## src/rtl/cpu_fetch_pkg.sv

```systemverilog
// Shared types and default sizing for the sequential instruction fetch front end.
package cpu_fetch_pkg;

  localparam int unsigned DEFAULT_ADDR_W   = 2;
  localparam int unsigned DEFAULT_INSTR_W  = 2;
  localparam int unsigned DEFAULT_RESET_PC = 0;

  typedef enum logic [1:0] {
    ST_IDLE   = 2'd0,
    ST_FETCH  = 2'd1,
    ST_HALTED = 2'd2
  } fetch_state_e;

endpackage

```

## src/rtl/instruction_fetch_unit_if.sv

```systemverilog
// Instruction-store address/data and the fetch-to-decode valid/ready slot.
interface instruction_fetch_unit_if #(
  parameter int unsigned ADDR_W  = 2,
  parameter int unsigned INSTR_W = 2
);

  logic [ADDR_W-1:0]  InstructionAddress;
  logic [INSTR_W-1:0] Instruction;
  logic               FetchValid;
  logic [INSTR_W-1:0] FetchInstr;
  logic [ADDR_W-1:0]  FetchPC;
  logic               FetchReady;

  modport master (
    output InstructionAddress,
    input  Instruction,
    output FetchValid,
    output FetchInstr,
    output FetchPC,
    input  FetchReady
  );

  modport slave (
    input  InstructionAddress,
    output Instruction,
    input  FetchValid,
    input  FetchInstr,
    input  FetchPC,
    output FetchReady
  );

endinterface

```

## src/rtl/instruction_fetch_unit_program_counter.sv

```systemverilog
// Program counter register: load has priority over increment, wraps modulo 2^ADDR_W.
module program_counter
  import cpu_fetch_pkg::*;
#(
  parameter int unsigned ADDR_W   = DEFAULT_ADDR_W,
  parameter int unsigned RESET_PC = DEFAULT_RESET_PC
) (
  input  logic              clk,
  input  logic              rst_n,
  input  logic              load_en,
  input  logic [ADDR_W-1:0] load_val,
  input  logic              inc_en,
  output logic [ADDR_W-1:0] pc
);

  logic [ADDR_W-1:0] pc_q;
  logic [ADDR_W-1:0] pc_d;

  // Next PC: redirect beats sequential increment; carry out is dropped.
  always_comb begin
    pc_d = pc_q;
    if (load_en) begin
      pc_d = load_val;
    end else if (inc_en) begin
      pc_d = pc_q + ADDR_W'(1);
    end
  end

  // PC register with asynchronous reset to the boot address.
  always_ff @(posedge clk or negedge rst_n) begin
    if (!rst_n) begin
      pc_q <= ADDR_W'(RESET_PC);
    end else begin
      pc_q <= pc_d;
    end
  end

  assign pc = pc_q;

endmodule

```

## src/rtl/instruction_fetch_unit.sv

```systemverilog
// Sequential fetch front end: FSM, PC control and the single-entry output slot.
module instruction_fetch_unit
  import cpu_fetch_pkg::*;
#(
  parameter int unsigned ADDR_W   = DEFAULT_ADDR_W,
  parameter int unsigned INSTR_W  = DEFAULT_INSTR_W,
  parameter int unsigned RESET_PC = DEFAULT_RESET_PC
) (
  input  logic                       Clock,
  input  logic                       Reset_n,
  input  logic                       Start,
  input  logic                       Halt,
  input  logic                       BranchValid,
  input  logic [ADDR_W-1:0]          BranchTarget,
  output logic                       Busy,
  instruction_fetch_unit_if.master   bus
);

  fetch_state_e       state_q, state_d;
  logic               fetch_valid_q, fetch_valid_d;
  logic [INSTR_W-1:0] fetch_instr_q, fetch_instr_d;
  logic [ADDR_W-1:0]  fetch_pc_q, fetch_pc_d;

  logic               pc_load;
  logic               pc_inc;
  logic [ADDR_W-1:0]  pc;
  logic               slot_free;
  logic               slot_taken;

  program_counter #(
    .ADDR_W   (ADDR_W),
    .RESET_PC (RESET_PC)
  ) u_pc (
    .clk      (Clock),
    .rst_n    (Reset_n),
    .load_en  (pc_load),
    .load_val (BranchTarget),
    .inc_en   (pc_inc),
    .pc       (pc)
  );

  assign slot_taken = fetch_valid_q && bus.FetchReady;
  assign slot_free  = !fetch_valid_q || bus.FetchReady;

  // Next-state, slot update and PC control in priority order per state.
  always_comb begin
    state_d       = state_q;
    fetch_valid_d = fetch_valid_q;
    fetch_instr_d = fetch_instr_q;
    fetch_pc_d    = fetch_pc_q;
    pc_load       = 1'b0;
    pc_inc        = 1'b0;

    unique case (state_q)
      ST_IDLE: begin
        if (Start && !Halt) begin
          state_d = ST_FETCH;
        end
      end
      ST_FETCH: begin
        if (BranchValid) begin
          pc_load       = 1'b1;
          fetch_valid_d = 1'b0;
        end else if (Halt) begin
          // A slot handed over on this same edge must not be presented twice.
          state_d = ST_HALTED;
          if (slot_taken) begin
            fetch_valid_d = 1'b0;
          end
        end else if (slot_free) begin
          fetch_instr_d = bus.Instruction;
          fetch_pc_d    = pc;
          fetch_valid_d = 1'b1;
          pc_inc        = 1'b1;
        end
      end
      ST_HALTED: begin
        pc_load = BranchValid;
        if (slot_taken) begin
          fetch_valid_d = 1'b0;
        end
        if (Start && !Halt) begin
          state_d = ST_FETCH;
        end
      end
      default: begin
        state_d = ST_IDLE;
      end
    endcase
  end

  // State and output slot registers.
  always_ff @(posedge Clock or negedge Reset_n) begin
    if (!Reset_n) begin
      state_q       <= ST_IDLE;
      fetch_valid_q <= 1'b0;
      fetch_instr_q <= '0;
      fetch_pc_q    <= '0;
    end else begin
      state_q       <= state_d;
      fetch_valid_q <= fetch_valid_d;
      fetch_instr_q <= fetch_instr_d;
      fetch_pc_q    <= fetch_pc_d;
    end
  end

  assign bus.InstructionAddress = pc;
  assign bus.FetchValid         = fetch_valid_q;
  assign bus.FetchInstr         = fetch_instr_q;
  assign bus.FetchPC            = fetch_pc_q;
  assign Busy                   = (state_q == ST_FETCH);

endmodule
```

## src/flat_wrapper.sv

```systemverilog
// flat-port wrapper written by rule: the top's interface ports become plain ports
module instruction_fetch_unit_flat import cpu_fetch_pkg::*;
#(
  parameter int unsigned ADDR_W   = DEFAULT_ADDR_W,
  parameter int unsigned INSTR_W  = DEFAULT_INSTR_W,
  parameter int unsigned RESET_PC = DEFAULT_RESET_PC
)
  (Clock, Reset_n, Start, Halt, BranchValid, BranchTarget, Busy, bus_InstructionAddress, bus_Instruction, bus_FetchValid, bus_FetchInstr, bus_FetchPC, bus_FetchReady);
  instruction_fetch_unit_if #(.ADDR_W(ADDR_W), .INSTR_W(INSTR_W)) bus_i ();
  input  logic Clock;
  input  logic Reset_n;
  input  logic Start;
  input  logic Halt;
  input  logic BranchValid;
  input  logic [ADDR_W-1:0] BranchTarget;
  output logic Busy;
  output wire logic [$bits(bus_i.InstructionAddress)-1:0] bus_InstructionAddress;
  input wire logic [$bits(bus_i.Instruction)-1:0] bus_Instruction;
  output wire logic [$bits(bus_i.FetchValid)-1:0] bus_FetchValid;
  output wire logic [$bits(bus_i.FetchInstr)-1:0] bus_FetchInstr;
  output wire logic [$bits(bus_i.FetchPC)-1:0] bus_FetchPC;
  input wire logic [$bits(bus_i.FetchReady)-1:0] bus_FetchReady;
  assign bus_InstructionAddress = bus_i.InstructionAddress;
  assign bus_i.Instruction = bus_Instruction;
  assign bus_FetchValid = bus_i.FetchValid;
  assign bus_FetchInstr = bus_i.FetchInstr;
  assign bus_FetchPC = bus_i.FetchPC;
  assign bus_i.FetchReady = bus_FetchReady;
  instruction_fetch_unit #(.ADDR_W(ADDR_W), .INSTR_W(INSTR_W), .RESET_PC(RESET_PC)) u_core (.Clock(Clock), .Reset_n(Reset_n), .Start(Start), .Halt(Halt), .BranchValid(BranchValid), .BranchTarget(BranchTarget), .Busy(Busy), .bus(bus_i));
endmodule
```

## config.mk

```make
export PLATFORM = ihp-sg13g2
export DESIGN_NAME = instruction_fetch_unit_flat
export DESIGN_NICKNAME = d
export VERILOG_FILES = /design/src/rtl/cpu_fetch_pkg.sv /design/src/rtl/instruction_fetch_unit_if.sv /design/src/rtl/instruction_fetch_unit_program_counter.sv /design/src/rtl/instruction_fetch_unit.sv /design/src/flat_wrapper.sv
export SDC_FILE = /design/constraint.sdc
export NUM_CORES = 1
export LEC_CHECK = 0
export BUFFER_PORTS_ARGS = -buffer_cell sg13g2_buf_2
export CAP_MARGIN = 40
export CORE_AREA = 35 35 98 101
export DETAILED_ROUTE_END_ITERATION = 10
export DIE_AREA = 0 0 133 136
export MAX_ROUTING_LAYER = Metal4
export SYNTH_ARGS = -nofsm -noshare
export SYNTH_HDL_FRONTEND = slang
export SYNTH_SLANG_ARGS = --single-unit
```

## constraint.sdc

```tcl
create_clock -name Clock -period 1.1 [get_ports Clock]
set_input_delay 0.165 -clock Clock [delete_from_list [all_inputs] [get_ports Clock]]
set_output_delay 0.165 -clock Clock [all_outputs]
set_load 0.01 [all_outputs]
```

* After elaboration in Yosys (flattened, before gate mapping)
Cells that the tools add are included.
Storage, ports and cells: register bits 9, input port bits 10, output and inout port bits 8
Cells by class: $add $sub $neg 1, eq/ne operators 6, mux-type cells 17, bitwise gates (word level) 2, reductions and logical operators 12
Operator list (count):
- 2-bit two-way mux | 5
- 1-bit two-way mux | 9
- 2-bit != test, second input constant | 2
- 4-bit by 3-bit != test with 1-bit output, second input constant | 1
- 1-bit case mux with 2 select lines | 2
- 2-bit case mux with 2 select lines | 1
- 4-bit AND reduction | 1
- 2-bit nonzero test | 2
- 3-bit AND reduction | 1
- 2-bit by 1-bit adder with 2-bit output, second input constant | 1
- 2-bit by 1-bit == test with 1-bit output, second input constant | 1
- 2-bit == test, second input constant | 1
- 1-bit logical AND | 2
- 1-bit zero test | 2
- 2-bit zero test | 1
- 2-bit by 1-bit != test with 1-bit output, second input constant | 1
- 1-bit inverter | 2
- 2-bit AND reduction | 1
- 2-bit OR reduction | 1
- 1-bit logical OR | 1

* Logic depth before layout (Yosys ltp)
Gate-level depths: netlist (run 1).
depth in word-level cells 8, gate-level depth with buffers 5

* Cells and area by module
A second synthesis (run 1) with hierarchy kept.
Unflattened totals: cell total of the unflattened synthesis 38, area, all modules 762.0 sq um
Modules (own cells, without submodules):
- instruction_fetch_unit | times used 1, cells each 29, area an instance 591.5 sq um
- program_counter | times used 1, cells each 9, area an instance 170.6 sq um

* Worst setup path before layout (run 1)
Ideal clock, no wire load.
path type reg2reg, from register u_core.state_q[1], to register u_core.fetch_pc_q[0] (netlist: u_core.bus.FetchPC[0]), arrival time 767 ps, data required time 977 ps, setup slack 210 ps, stages on the path, launching flop included 4, buffers on the path 0, clock period less this slack 890 ps, cell sequence dfrbpq_1 > nand2b_2 > nor4_2 > mux2_2
On the way: longest elaborated chain between the ends 2
RTL lines:
- start, declared | RTL line instruction_fetch_unit.sv:19 | fetch_state_e state_q, state_d;
- start signal, assigned | RTL line instruction_fetch_unit.sv:100 | state_q <= state_d;
- 2-bit by 1-bit == test with 1-bit output | RTL line instruction_fetch_unit.sv:54 | unique case (state_q)
- 4-bit AND reduction (no source line)
- end signal, assigned | RTL line instruction_fetch_unit.sv:103 | fetch_pc_q <= fetch_pc_d;
- end, declared | RTL line instruction_fetch_unit.sv:22 | logic [ADDR_W-1:0] fetch_pc_q, fetch_pc_d;
Every way passes these cells. A chain may end at the register's enable or synchronous reset.

* Final worst setup path (run 1)
from register u_core.state_q[1], to register u_core.u_pc.pc_q[0] (netlist: u_core.u_pc.pc[0])
On the way: longest elaborated chain between the ends 3
RTL lines:
- 2-bit == test or 2-bit by 1-bit == test with 1-bit output (tied branches) | RTL line instruction_fetch_unit.sv:54
- 1-bit case mux with 2 select lines or 1-bit two-way mux (tied branches) | RTL line instruction_fetch_unit.sv:54
- 2-bit two-way mux or 2-bit nonzero test (tied branches)
- end signal, assigned | RTL line instruction_fetch_unit_program_counter.sv:32 | pc_q <= ADDR_W'(RESET_PC);
- end signal, assigned | RTL line instruction_fetch_unit_program_counter.sv:34 | pc_q <= pc_d;
- end, declared | RTL line instruction_fetch_unit_program_counter.sv:16 | logic [ADDR_W-1:0] pc_q;
Parallel ways exist; a longest one is shown, timed or not.

==> results of run 1 <==
[worst min-delay path by stage]
stage,slack [ns],startpoint,endpoint,cells after the start
2_1_floorplan,0.25,Start,u_core.state_q[1]$_DFFE_PN0P_,1
3_3_place_gp,0.28,u_core.bus.FetchValid$_DFFE_PN0P_,u_core.bus.FetchValid$_DFFE_PN0P_,2
4_1_cts,0.15,Start,u_core.state_q[1]$_DFFE_PN0P_,2
3_5_place_dp,0.29,u_core.bus.FetchValid$_DFFE_PN0P_,u_core.bus.FetchValid$_DFFE_PN0P_,2
6_report,0.16,Start,u_core.state_q[1]$_DFFE_PN0P_,2
5_1_grt,0.15,Start,u_core.state_q[1]$_DFFE_PN0P_,2
[report_power, final]
part,switching (mW),internal (mW)
Clock,0.0731,0.0570
Combinational,0.191,0.220
Sequential,0.0606,0.654
Total,0.325,0.931
[final cells by class]
type	count	share of cell area, %
clock inverter	1	0.563
timing repair buffer	18	16.7
multi-input combinational	27	32.6
sequential	9	45.6
inverter	3	1.69
clock buffer	3	2.81
[synthesized netlist by cell type]
master | n | area, µm²
o21ai_1 | 4 | 36.3
a21oi_1 | 5 | 45.4
nand2b_1 | 2 | 18.1
nor2b_1 | 2 | 18.1
nand2b_2 | 1 | 14.5
dfrbpq_1 | 9 | 441
mux2_2 | 4 | 79.8
nor2_1 | 3 | 21.8
nor4_1 | 1 | 10.9
nand2_1 | 1 | 7.26
xnor2_1 | 2 | 29.0
inv_1 | 3 | 16.3
nor4_2 | 1 | 21.8
a21o_1 | 1 | 12.7
[layer usage]
layer	routed length, µm	up-vias
Metal1	-	184
Metal4	0	0
Metal5	0	-
Metal2	924	149
Metal3	952	0
[flip-flops by register name, summed over array words and instances (netlist names)]
register and cells:
u_core.bus.FetchInstr 2, u_core.state_q 2, u_core.bus.FetchValid 1, u_core.bus.FetchPC 2
u_core.u_pc.pc 2
[through the flow]
step | hold WS [ns] | setup slack, ns | utilization (%)
floorplan | 0.246 | 0.210 | -
global placement | 0.284 | 0.160 | 24.6
detailed placement | 0.290 | 0.105 | 24.6
CTS | 0.154 | 0.0881 | 25.4
global route | 0.148 | 0.0145 | 25.4
finish | 0.156 | 0.112 | 25.4
[logic make-up (layout without fill, tap and decap cells)]
group           Yosys count  after routing
buf+inv                   3             25
flops                     9              9
compound gates           10             10
xor+xnor                  2              2
mux                       4              4
simple gates             11             11
==> summary by stage, run 1 <==
Synth
Of the post-synthesis cell area, the part taken by muxes is 10.3%. The average instance in the mapped netlist occupies 19.8 µm². In this run, synthesis produced a sequential element count of 9.

The count of cell types in the netlist is 14. The main combinational cell family by area after synthesis is simple AND/OR/NAND/NOR gates. Summing the areas of all and, or, nand and nor instances in the mapped netlist gives between 10% and 20% of the synthesized area. Summing every instance area after synthesis gives slightly below 800 µm².

The count of synthesis-stage warnings from yosys is 1. The share of synthesized area occupied by flip-flops and latches is approximately 57%. Of the total synthesized cell area, the portion taken by XOR and XNOR cells is 3.76%. When the netlist entered floorplanning its net count stood at 49.

The area fraction in compound gates after synthesis is roughly an eighth. The cell count after synthesis is 39.

Critical path
Data on the critical path arrives at its endpoint at 1.03 ns. In this run the critical register-to-register path is launched from u_core.state_q[1]$_DFFE_PN0P_. The count of cell instances traversed by the critical path is 4. The first element of the critical path is u_core.state_q[1]$_DFFE_PN0P_.

For the worst setup path, the data required time is 1.14 ns. The buffers plus inverters on the worst setup path is 0. The worst register-to-register path has a depth of 4.

The worst setup path is captured at a flop. The cell family contributing the most delay on the critical path is simple AND/OR/NAND/NOR gates. The setup check on the worst reg-to-reg path leaves a slack of roughly 0.11 ns. Traced cell by cell, the critical path runs through nand2b_2 -> nor4_2 -> xnor2_1 -> a21oi_1. For this run, the slowest stage of the critical path takes a little under 0.3 ns. The capture instance of the worst register-to-register path is u_core.u_pc.pc[0]$_DFFE_PN0P_. STA classifies the critical path startpoint as a flop. The start-to-end type of the worst setup path is flop to flop.

The slowest stage of the critical path is the nor4_2 cell. The highest net fanout along the worst path is 5. The worst setup path endpoint is u_core.u_pc.pc[0]$_DFFE_PN0P_.

Final layout
Summing all non-filler instances in the final layout gives an area of 967 µm². The fraction of layout instances using a drive strength above 1 is 42.6%. Across the whole layout, storage elements account for roughly 440 µm². The number of antenna diodes in the final layout is 0.

The top cell types in the final layout, fill and taps aside, are buf_2, dfrbpq_1, a21oi_1. In the final layout, the multi-input gates occupy 316 µm². Leaving out fill and tap cells, the most frequent cell in the layout is buf_2. The area overhead of the layout relative to synthesis is 25.1%. The number of nets in the layout is 72. The final standard cell count with taps included and fillers excluded is 61. The number of inserted filler cells in the final layout is roughly 270.

Place
The standard cell area after detailed placement is 934 µm². At the end of routability-driven placement, the weighted congestion stood at 0.590. The total placed cells including tap cells is 57.

Input and output buffers added on the ports amount to 17. The wire-length estimate of the detail-placed layout is 1.60 mm.

Hold path
The path type of the worst min-delay path is input port to flop.

Detailed routing
Dividing the detail-routed via count by the number of cells gives 5.46. The total length of routed wires is 1.88 mm. The number of DRC markers after the initial detailed-route iteration is 2. The routed layout has 333 vias.

The count of nets left with antenna violations once routing finished came out at 0. The first-pass iteration count of the detailed router is 2. For this run, design rule violations remaining after detail routing come to 0. The average routed wire per standard cell is 30.8 µm.

STA
The worst path uses 89.9% of the clock period. The number of max-fanout violations in the final report came to 0. Counting I/O delays and the setup requirement, the final critical path takes 0.988 ns. Adding up every negative setup slack in the final design gives 0 ns. The final hold violation count is 0.

The max-slew violation count is 0. The achievable clock frequency is 1.01 GHz. The max-slew headroom at the worst pin is between 80% and 90%. For the pin with the worst max-slew slack, the measured transition is 0.310 ns. Setup repair after global routing left no endpoint under its margin.

The final setup violation count is 0. The setup clock skew after layout is 0.00631 ns.

Clock network
Buffers added to address setup during post-CTS repair amount to 0. The clock reaches the later pin of the worst-skew pair after 0.16 ns. The TritonCTS clock tree is done. No sink is reached through more buffers than the 2 on the longest clock path. The buffer cell driving the clock tree root is buf_2. CTS built an H-tree with a depth of 1. The clock net sink count is 9.

The clock-pin slew on the worst setup and hold paths is 0.06 ns. In this run, post-CTS repair resized a total of 0 instances. In this run, post-CTS hold repair placed 0 buffers. In this run, CTS created clock tree buffers numbering 3.

Global routing
The first global-routing pass estimated ~2.6 mm of wire. The number of antenna violations at the first check in global routing was 0. The number of global-route vias before repair came to 379. For this run, global-route usage on Metal4 was measured as 0%.

Global routing finished with a remaining overflow of 0. For this run, global-route usage on Metal2 was measured as 2.81%. Global routing consumed, over all layers together, 2.00% of the routing resources. The largest net degree at the start of global routing is 7. In this run the most used layer during global routing was Metal3. In the global route stage, Metal3 resource usage came out at under 10%.

Pwr
In this run the static leakage power is 180 nW. The sum of internal, switching and leakage power is roughly 1.3 mW. The total power density per cell area is 1300 nW/µm². Across the VDD grid, the largest voltage drop is 0.00468 V.

Floorplan
In this run the vertical extent of the chip is 136 µm. The area of the core is 3800 µm². The standard-cell row count is 16. The initial core utilization is between 20% and 30%. The top-level I/O count is 18. The area of the die is roughly 18000 µm².

During tapcell insertion the tool placed 0 well taps. The die boundary width is 133 µm.

Outcome
The run finished with clean final reports.

Flow run
The max capacitance violation total is 0.
(Power assumes the default switching activity.)
==> run 2: changes to the inputs <==
Clock period 1.1 ns to 0.9 ns, I/O delays scaled along.
==> run 2 against run 1 <==
  * The run now ends with negative setup slack unresolved
  * First-iteration DRC count rose to 2.5 times the previous value
  * Combinational power up 40%
  * Maximum frequency up 9.1%
  * Sequential cell count unchanged
  * Non-clock buffer count up 5
  * Cell count up 8.2%
  * Clock skew down 0.0053 ns
  * Sequential share of layout area down 2.9 points
  * Register-to-register slack worse by 0.12 ns
  * Via count up 6.6%
  * Critical path type unchanged
  * Largest power group unchanged
==> summary by stage, run 2 (synthesis gave the netlist of run 1 again) <==
Outcome
Run status: finished, violations left (was finished, final reports clean). The checks that failed: negative setup slack.

Detailed routing
The routed length on Metal3 came to 946 µm (was 952 µm). The number of DRC markers after the initial detailed-route iteration is 5 (was 2). The per-cell via count in the routed design is 5.38 (was 5.46). The sum of routed wire segments on Metal2 is 1.04 mm (was 924 µm). The remaining number of nets flagged by the antenna check after routing was 0 (unchanged). The overall via count from detail_route is 355 (was 333). The total length of routed wires is 1.98 mm (was 1.88 mm). The first-pass iteration count of the detailed router is 3 (was 2).

The Metal4 routed wirelength is 0 µm (unchanged). The average routed wire per standard cell is 30.0 µm (was 30.8 µm). The count of unresolved DRC violations after routing is 0 (unchanged).

Critical path
The path depth of the worst reg2reg path was 5 (was 4). The startpoint kind of the worst setup timing path is a flop (unchanged). The critical register-to-register path startpoint is u_core.state_q[0]$_DFFE_PN0P_ (was u_core.state_q[1]$_DFFE_PN0P_). The largest incremental delay on the critical path is 0.22 ns (was 0.29 ns). The start-to-end type of the worst setup path is flop to flop (unchanged). The capture instance of the worst register-to-register path is u_core.u_pc.pc[0]$_DFFE_PN0P_ (unchanged). The highest net fanout along the worst path came to 5 (unchanged). The worst setup path endpoint is u_core.u_pc.pc[0]$_DFFE_PN0P_ (unchanged).

The first element of the critical path is u_core.state_q[0]$_DFFE_PN0P_ (was u_core.state_q[1]$_DFFE_PN0P_). The critical path endpoint category was a flop (unchanged). The buffers plus inverters on the worst setup path is 1 (was 0). The count of cell instances traversed by the critical path is 5 (was 4). The cell type group with the largest total delay on the critical path is simple AND/OR/NAND/NOR gates (unchanged).

The data arrival time of the worst path is 0.94 ns (was 1.03 ns). The cell with the biggest individual delay on the critical path is dfrbpq_1 (was nor4_2). The required arrival time at the worst endpoint came to 0.93 ns (was 1.14 ns). The internal reg-to-reg setup slack is -0.006 ns (was 0.11 ns).

Critical path cell sequence: nand2b_2 -> nor4_2 -> buf_8 -> xnor2_1 -> a21oi_1 (was nand2b_2 -> nor4_2 -> xnor2_1 -> a21oi_1).

Final layout
The number of nets in the layout is 77 (was 72). The commonest non-fill, non-tap cell in the layout is buf_2 (unchanged). Most frequent cells in the layout: buf_2, dfrbpq_1, a21oi_1 (unchanged). The summed area of non-filler cells in the final layout is 1030 µm² (was 967 µm²). The final design utilization is 27.1% (was 25.4%).

The area overhead of the layout relative to synthesis is 33.6% (was 25.1%). The fraction of layout instances using a drive strength above 1 is 43.9% (was 42.6%). The number of inserted filler cells in the final layout is 272 (was 274).

The antenna cell count is 0 (unchanged).

STA
The max-slew headroom at the worst pin came to 92.2% (was 87.6%). The achievable clock frequency came to 1.10 GHz (was 1.01 GHz). The final hold violation count is 0 (unchanged). The setup slack of the critical path after layout is -0.00637 ns (was 0.112 ns).

The transition at the pin with the smallest max-transition slack is 0.195 ns (was 0.310 ns). The setup clock skew after layout is 0.000979 ns (was 0.00631 ns). The final setup violation count is 3 (was 0). The final critical-path required period was 0.906 ns (was 0.988 ns). The share of the cycle needed by the critical path after routing was 101% (was 89.9%).

The number of max-fanout violations in the final report is 0 (unchanged). The max-slew violation count was 0 (unchanged). Setup repair after global routing missed its margin: yes (was no).

Clock network
The clock-pin slew on the worst setup and hold paths is 0.05 ns (was 0.06 ns). The TritonCTS clock tree was done (unchanged). The buffer cell driving the clock tree root is buf_2 (unchanged). The number of clock buffers inserted by TritonCTS is 3 (unchanged). The maximum buffer depth of the clock tree is 2 (unchanged). The quantity of hold-fixing buffers added after cts came to 0 (unchanged). The clock latency on the worst-skew pair is 0.15 ns (was 0.16 ns). The clock net sink count is 9 (unchanged).

The H-tree depth is 1 (unchanged).

Place
The count of buffers inserted at the top-level ports is 17 (unchanged). The standard cell area after detailed placement is 965 µm² (was 934 µm²). The placed wire-length estimate after detailed placement was 1.65 mm (was 1.60 mm). The global placer's final weighted congestion is 0.590 (about the same).

Global routing
The layer with the highest usage after global routing is Metal2 (was Metal3). The overall overflow remaining after global route is 0 (unchanged). The largest net degree at the start of global routing is 7 (unchanged). The number of antenna violations at the first check in global routing was 0 (unchanged). The combined global-route utilization of all metal layers is 2.04% (was 2.00%). The Metal4 usage in global routing is 0% (unchanged). The wire length of the first global-routing pass is 2.67 mm (was 2.58 mm). The global-route Metal3 utilization came to 2.87% (was 2.91%).

The number of global-route vias before repair was 396 (was 379). The Metal2 usage in global routing is 2.99% (was 2.81%).

Floorplan
The initial core utilization is 20.3% (unchanged). The floorplan die height is 136 µm (unchanged). The area of the core is 3800 µm² (unchanged). The die boundary width came to 133 µm (unchanged). The standard-cell row count is 16 (unchanged). The top-level I/O count is 18 (unchanged). The number of well taps was 0 (unchanged).

The area of the die is 18100 µm² (unchanged).

Pwr
The sum of internal, switching and leakage power came to 1.61 mW (was 1.26 mW). The total power density per cell area is 1560 nW/µm² (was 1300 nW/µm²). The worst-case vdd ir drop was 0.00614 V (was 0.00468 V). The leakage dissipation is 176 nW (was 180 nW).

Hold path
The path type of the worst min-delay path is input port to flop (unchanged). The number of cells on the worst hold path came to 2 (unchanged).

Flow run
The max capacitance violation total came to 0 (unchanged).
[run 2: stage by stage]
stage                     std cells  setup TNS (ns)  setup WS [ns]  hold slack [ns]
after floorplan                  39               0        0.00977            0.216
after global placement           59               0         0.0348            0.283
final                            66         -0.0113       -0.00637            0.139
after global routing             66          -0.289        -0.0614            0.132
after CTS                        63         -0.0139       -0.00721            0.132
after detailed placement         59               0        0.00329            0.294
[run 2: cell type report]
cell class	instances	area, µm²	share of cell area (%)
clock inverter	1	5.44	0.527
clock buffer	3	27.2	2.64
multi-input combinational	27	327	31.6
sequential	9	441	42.7
timing repair buffer	23	216	20.9
inverter	3	16.3	1.58
[run 2: worst min-delay path by stage]
stage	start	to	slack, ns
after floorplan	Start	u_core.state_q[1]$_DFFE_PN0P_	0.22
after global placement	u_core.bus.FetchValid$_DFFE_PN0P_	u_core.bus.FetchValid$_DFFE_PN0P_	0.28
after detailed placement	u_core.bus.FetchValid$_DFFE_PN0P_	u_core.bus.FetchValid$_DFFE_PN0P_	0.29
after CTS	Start	u_core.state_q[1]$_DFFE_PN0P_	0.13
after global routing	Start	u_core.state_q[1]$_DFFE_PN0P_	0.13
final	Start	u_core.state_q[1]$_DFFE_PN0P_	0.14
[run 2: what timing repair did]
item,in CTS,in global routing
endpoints found under the setup margin,1,7
setup buffers,0,3
pin swaps,0,3
resized for setup,2,0
[run 2: worst register-to-register path: stages, from the launching register on]
cell and delay [ns]:
dfrbpq_1 0.22, nand2b_2 0.10, nor4_2 0.18, buf_8 0.12, xnor2_1 0.09, a21oi_1 0.07
[run 2: metal layers]
| metal | share of wire, % | vias to the layer above |
|---|---|---|
| Metal1 | - | 195 |
| Metal2 | 52 | 160 |
| Metal3 | 48 | 0 |
| Metal4 | 0 | 0 |
| Metal5 | 0 | - |
[run 2: power by group]
part	total (mW)	internal [mW]	switching, mW
Clock	0.152	0.0694	0.0827
Combinational	0.577	0.313	0.264
Sequential	0.876	0.800	0.0762
Total	1.61	1.18	0.423
==> run 3: changes to the inputs <==
Settings changed: ABC_AREA from default to 0, SLEW_MARGIN from default to 20.
Clock period 0.9 ns to 0.8 ns, I/O delays scaled along.
==> run 3 against run 2 <==
  * The flow still finishes with violations (negative setup slack)
  * Hold slack lost 0.029 ns
  * Sequential share of layout area shrank 3.4 points
  * Cell count grew 12%
  * Die area is the same
  * Via count grew 7.6%
  * Critical path type is now flop to output pin
  * Critical endpoint is now Busy
==> summary by stage, run 3 (synthesis gave the netlist of run 1 again) <==
Global routing
The combined global-route utilization of all metal layers is 2.22% (was 2.04%). The wire length of the first global-routing pass was 2.93 mm (was 2.67 mm). The overall overflow remaining after global route is 0 (unchanged). The number of global-route vias before repair is 434 (was 396).

The largest net degree at the start of global routing came to 7 (unchanged). The number of antenna violations at the first check in global routing is 0 (unchanged).

Critical path
The capture instance of the worst register-to-register path was u_core.bus.FetchPC[1]$_DFFE_PN0P_ (was u_core.u_pc.pc[0]$_DFFE_PN0P_). The critical path endpoint category is an output pin (was flop). The path depth of the worst reg2reg path was 4 (was 5). The highest net fanout along the worst path came to 4 (was 5). The data arrival time of the worst path is 0.76 ns (was 0.94 ns). The most repeated library cell on the critical path is buf_8.

The cell type group with the largest total delay on the critical path is buffers and inverters (was simple AND/OR/NAND/NOR gates). The buffers plus inverters on the worst setup path is 4 (was 1). The internal reg-to-reg setup slack was -0.07 ns (was -0.006 ns). The start-to-end type of the worst setup path is flop to output pin (was flop to flop). The required arrival time at the worst endpoint was 0.68 ns (was 0.93 ns).

The startpoint kind of the worst setup timing path is a flop (unchanged). The largest incremental delay on the critical path is 0.19 ns (was 0.22 ns). Critical path cell sequence: nand2b_2 -> buf_1 -> inv_2 -> buf_8 -> buf_8 (was nand2b_2 -> nor4_2 -> buf_8 -> xnor2_1 -> a21oi_1). The cell with the biggest individual delay on the critical path is dfrbpq_1 (unchanged). The critical register-to-register path startpoint is u_core.state_q[1]$_DFFE_PN0P_ (was u_core.state_q[0]$_DFFE_PN0P_).

Detailed routing
The average routed wire per standard cell is 26.8 µm (was 30.0 µm). The Metal4 routed wirelength was 2 µm (was 0 µm). The total length of routed wires is 1.98 mm (about the same). The sum of routed wire segments on Metal2 is 1.01 mm (was 1.04 mm).

The first-pass iteration count of the detailed router is 2 (was 3). The number of DRC markers after the initial detailed-route iteration is 18 (was 5). The count of unresolved DRC violations after routing is 0 (unchanged). The per-cell via count in the routed design was 5.16 (was 5.38).

The uppermost signal routing layer after detailed routing is Metal4 (was Metal3). The routed length on Metal3 was 970 µm (was 946 µm). The overall via count from detail_route is 382 (was 355). The remaining number of nets flagged by the antenna check after routing is 0 (unchanged).

Final layout
Most frequent cells in the layout: buf_2, buf_1, dfrbpq_1 (was buf_2, dfrbpq_1, a21oi_1). The antenna cell count is 0 (unchanged). The fraction of layout instances using a drive strength above 1 was 40.5% (was 43.9%). The number of inserted filler cells in the final layout came to 264 (was 272).

The number of nets in the layout is 85 (was 77). The area overhead of the layout relative to synthesis was 45.1% (was 33.6%). The summed area of non-filler cells in the final layout is 1120 µm² (was 1030 µm²). The commonest non-fill, non-tap cell in the layout is buf_2 (unchanged).

Floorplan
The die boundary width is 133 µm (unchanged). The number of well taps is 0 (unchanged). The area of the core was 3800 µm² (unchanged).

The standard-cell row count came to 16 (unchanged). The top-level I/O count is 18 (unchanged). The initial core utilization is 20.3% (unchanged).

The floorplan die height is 136 µm (unchanged). The area of the die is 18100 µm² (unchanged).

Pwr
The leakage dissipation is 174 nW (was 176 nW). The sequential group share of total power is 49.7% (was 54.6%). The combinational cell fraction of total power is 41.2% (was 35.9%). The internal power summed over all cells is 1.44 mW (was 1.18 mW). The sum of internal, switching and leakage power came to 1.95 mW (was 1.61 mW). The total power density per cell area is 1740 nW/µm² (was 1560 nW/µm²). The switching power share of the total came to 26.0% (was 26.3%).

The switching power summed over all nets was 0.508 mW (was 0.423 mW). The clock power share is 9.1% (was 9.5%). The worst-case vdd ir drop is 0.00530 V (was 0.00614 V).

Clock network
The clock-pin slew on the worst setup and hold paths is 0.06 ns (was 0.05 ns). The quantity of hold-fixing buffers added after cts is 0 (unchanged). The maximum buffer depth of the clock tree is 2 (unchanged). The clock latency on the worst-skew pair is 0.16 ns (was 0.15 ns). The H-tree depth came to 1 (unchanged). The buffer cell driving the clock tree root is buf_2 (unchanged). The clock net sink count is 9 (unchanged). The TritonCTS clock tree is done (unchanged).

The number of clock buffers inserted by TritonCTS is 3 (unchanged).

STA
The max-slew violation count is 0 (unchanged). The max-slew headroom at the worst pin was 92.5% (was 92.2%). The final total negative setup slack came to -0.490 ns (was -0.0113 ns). The setup clock skew after layout came to 0.00519 ns (was 0.000979 ns).

The final setup violation count is 9 (was 3). The achievable clock frequency is ~1.1 GHz. The transition at the pin with the smallest max-transition slack is 0.188 ns (was 0.195 ns).

The setup slack of the critical path after layout is -0.0755 ns (was -0.00637 ns). The number of max-fanout violations in the final report came to 0 (unchanged). The final hold slack is 0.110 ns (was 0.139 ns). The final critical path takes up 109% of the cycle. The final hold violation count is 0 (unchanged).

The final critical-path required period is 0.875 ns. Setup repair after global routing missed its margin: yes (unchanged).

Place
The global placer's final weighted congestion is 0.590 (about the same). The placed wire-length estimate after detailed placement is 1.61 mm (was 1.65 mm). The standard cell area after detailed placement came to 1010 µm² (was 965 µm²). The count of buffers inserted at the top-level ports came to 17 (unchanged).

Outcome
Failing checks: negative setup slack (unchanged). Run status: finished, violations left (unchanged).

Hold path
The worst hold endpoint is u_core.state_q[1]$_DFFE_PN0P_ (unchanged). The path type of the worst min-delay path is input port to flop (unchanged). The startpoint of the most critical hold path is Start (unchanged). The number of cells on the worst hold path is 2 (unchanged).

Flow run
The max capacitance violation total is 0 (unchanged).
run 3: changes by cell type in the layout (fill, tap and decap cells not counted), sizes merged:
cell / change
buf: +8
run 3: worst reg2reg max path: stages, from the launching register on:
cell and delay [ns]:
dfrbpq_1 0.19, nand2b_2 0.12, nor4_2 0.15, buf_8 0.12, mux2_2 0.17
run 3: final cells by class:
class                           count  area [µm²]  area share, %
Clock inverter                      1        5.44          0.485
Multi-Input combinational cell     27         327           29.1
Inverter                            3        18.1           1.62
Clock buffer                        3        27.2           2.43
Sequential cell                     9         441           39.3
Timing Repair Buffer               31         303           27.0
run 3: how the worst max path moves through the flow:
stage                                             start                                 to  slack [ns]  cells after the start
after floorplan           u_core.state_q[1]$_DFFE_PN0P_  u_core.bus.FetchPC[0]$_DFFE_PN0P_       -0.09                      3
after global placement    u_core.state_q[1]$_DFFE_PN0P_      u_core.u_pc.pc[0]$_DFFE_PN0P_       -0.06                      5
after detailed placement  u_core.state_q[1]$_DFFE_PN0P_      u_core.u_pc.pc[1]$_DFFE_PN0P_       -0.08                      4
after CTS                 u_core.state_q[1]$_DFFE_PN0P_  u_core.bus.FetchPC[1]$_DFFE_PN0P_       -0.08                      4
after global routing      u_core.state_q[1]$_DFFE_PN0P_      u_core.u_pc.pc[0]$_DFFE_PN0P_       -0.13                      5
final                     u_core.state_q[1]$_DFFE_PN0P_                               Busy       -0.08                      5
run 3: what timing repair did:
action / CTS / global route
setup endpoints to repair: 7 / 10
setup buffers: 3 / 2
resized for setup: 4 / 1
pin swaps: 1 / 4
endpoints found under the hold margin: 0 / 0
run 3: through the flow:
stage,setup WS (ns),instances,utilization [%]
after CTS,-0.0843,72,29.1
after global placement,-0.0614,65,26.5
after global routing,-0.135,74,29.5
after floorplan,-0.0902,39,-
after detailed placement,-0.0763,65,26.5
final,-0.0755,74,29.5
run 3: per-layer routing:
layer | GRT usage (%) | vias to the layer above
Metal4 | 0 | 0
Metal1 | - | 211
Metal2 | 3.37 | 169
Metal3 | 3.05 | 2
Metal5 | - | -
run 3: power groups by stage:
stage	clock network, mW	logic (mW)	registers (mW)
after detailed placement	0	0.659	0.980
after global routing	0.200	0.897	0.986
after global placement	0	0.654	0.978
after floorplan	0	0.302	1.02
after CTS	0.179	0.792	0.971
final	0.177	0.804	0.971
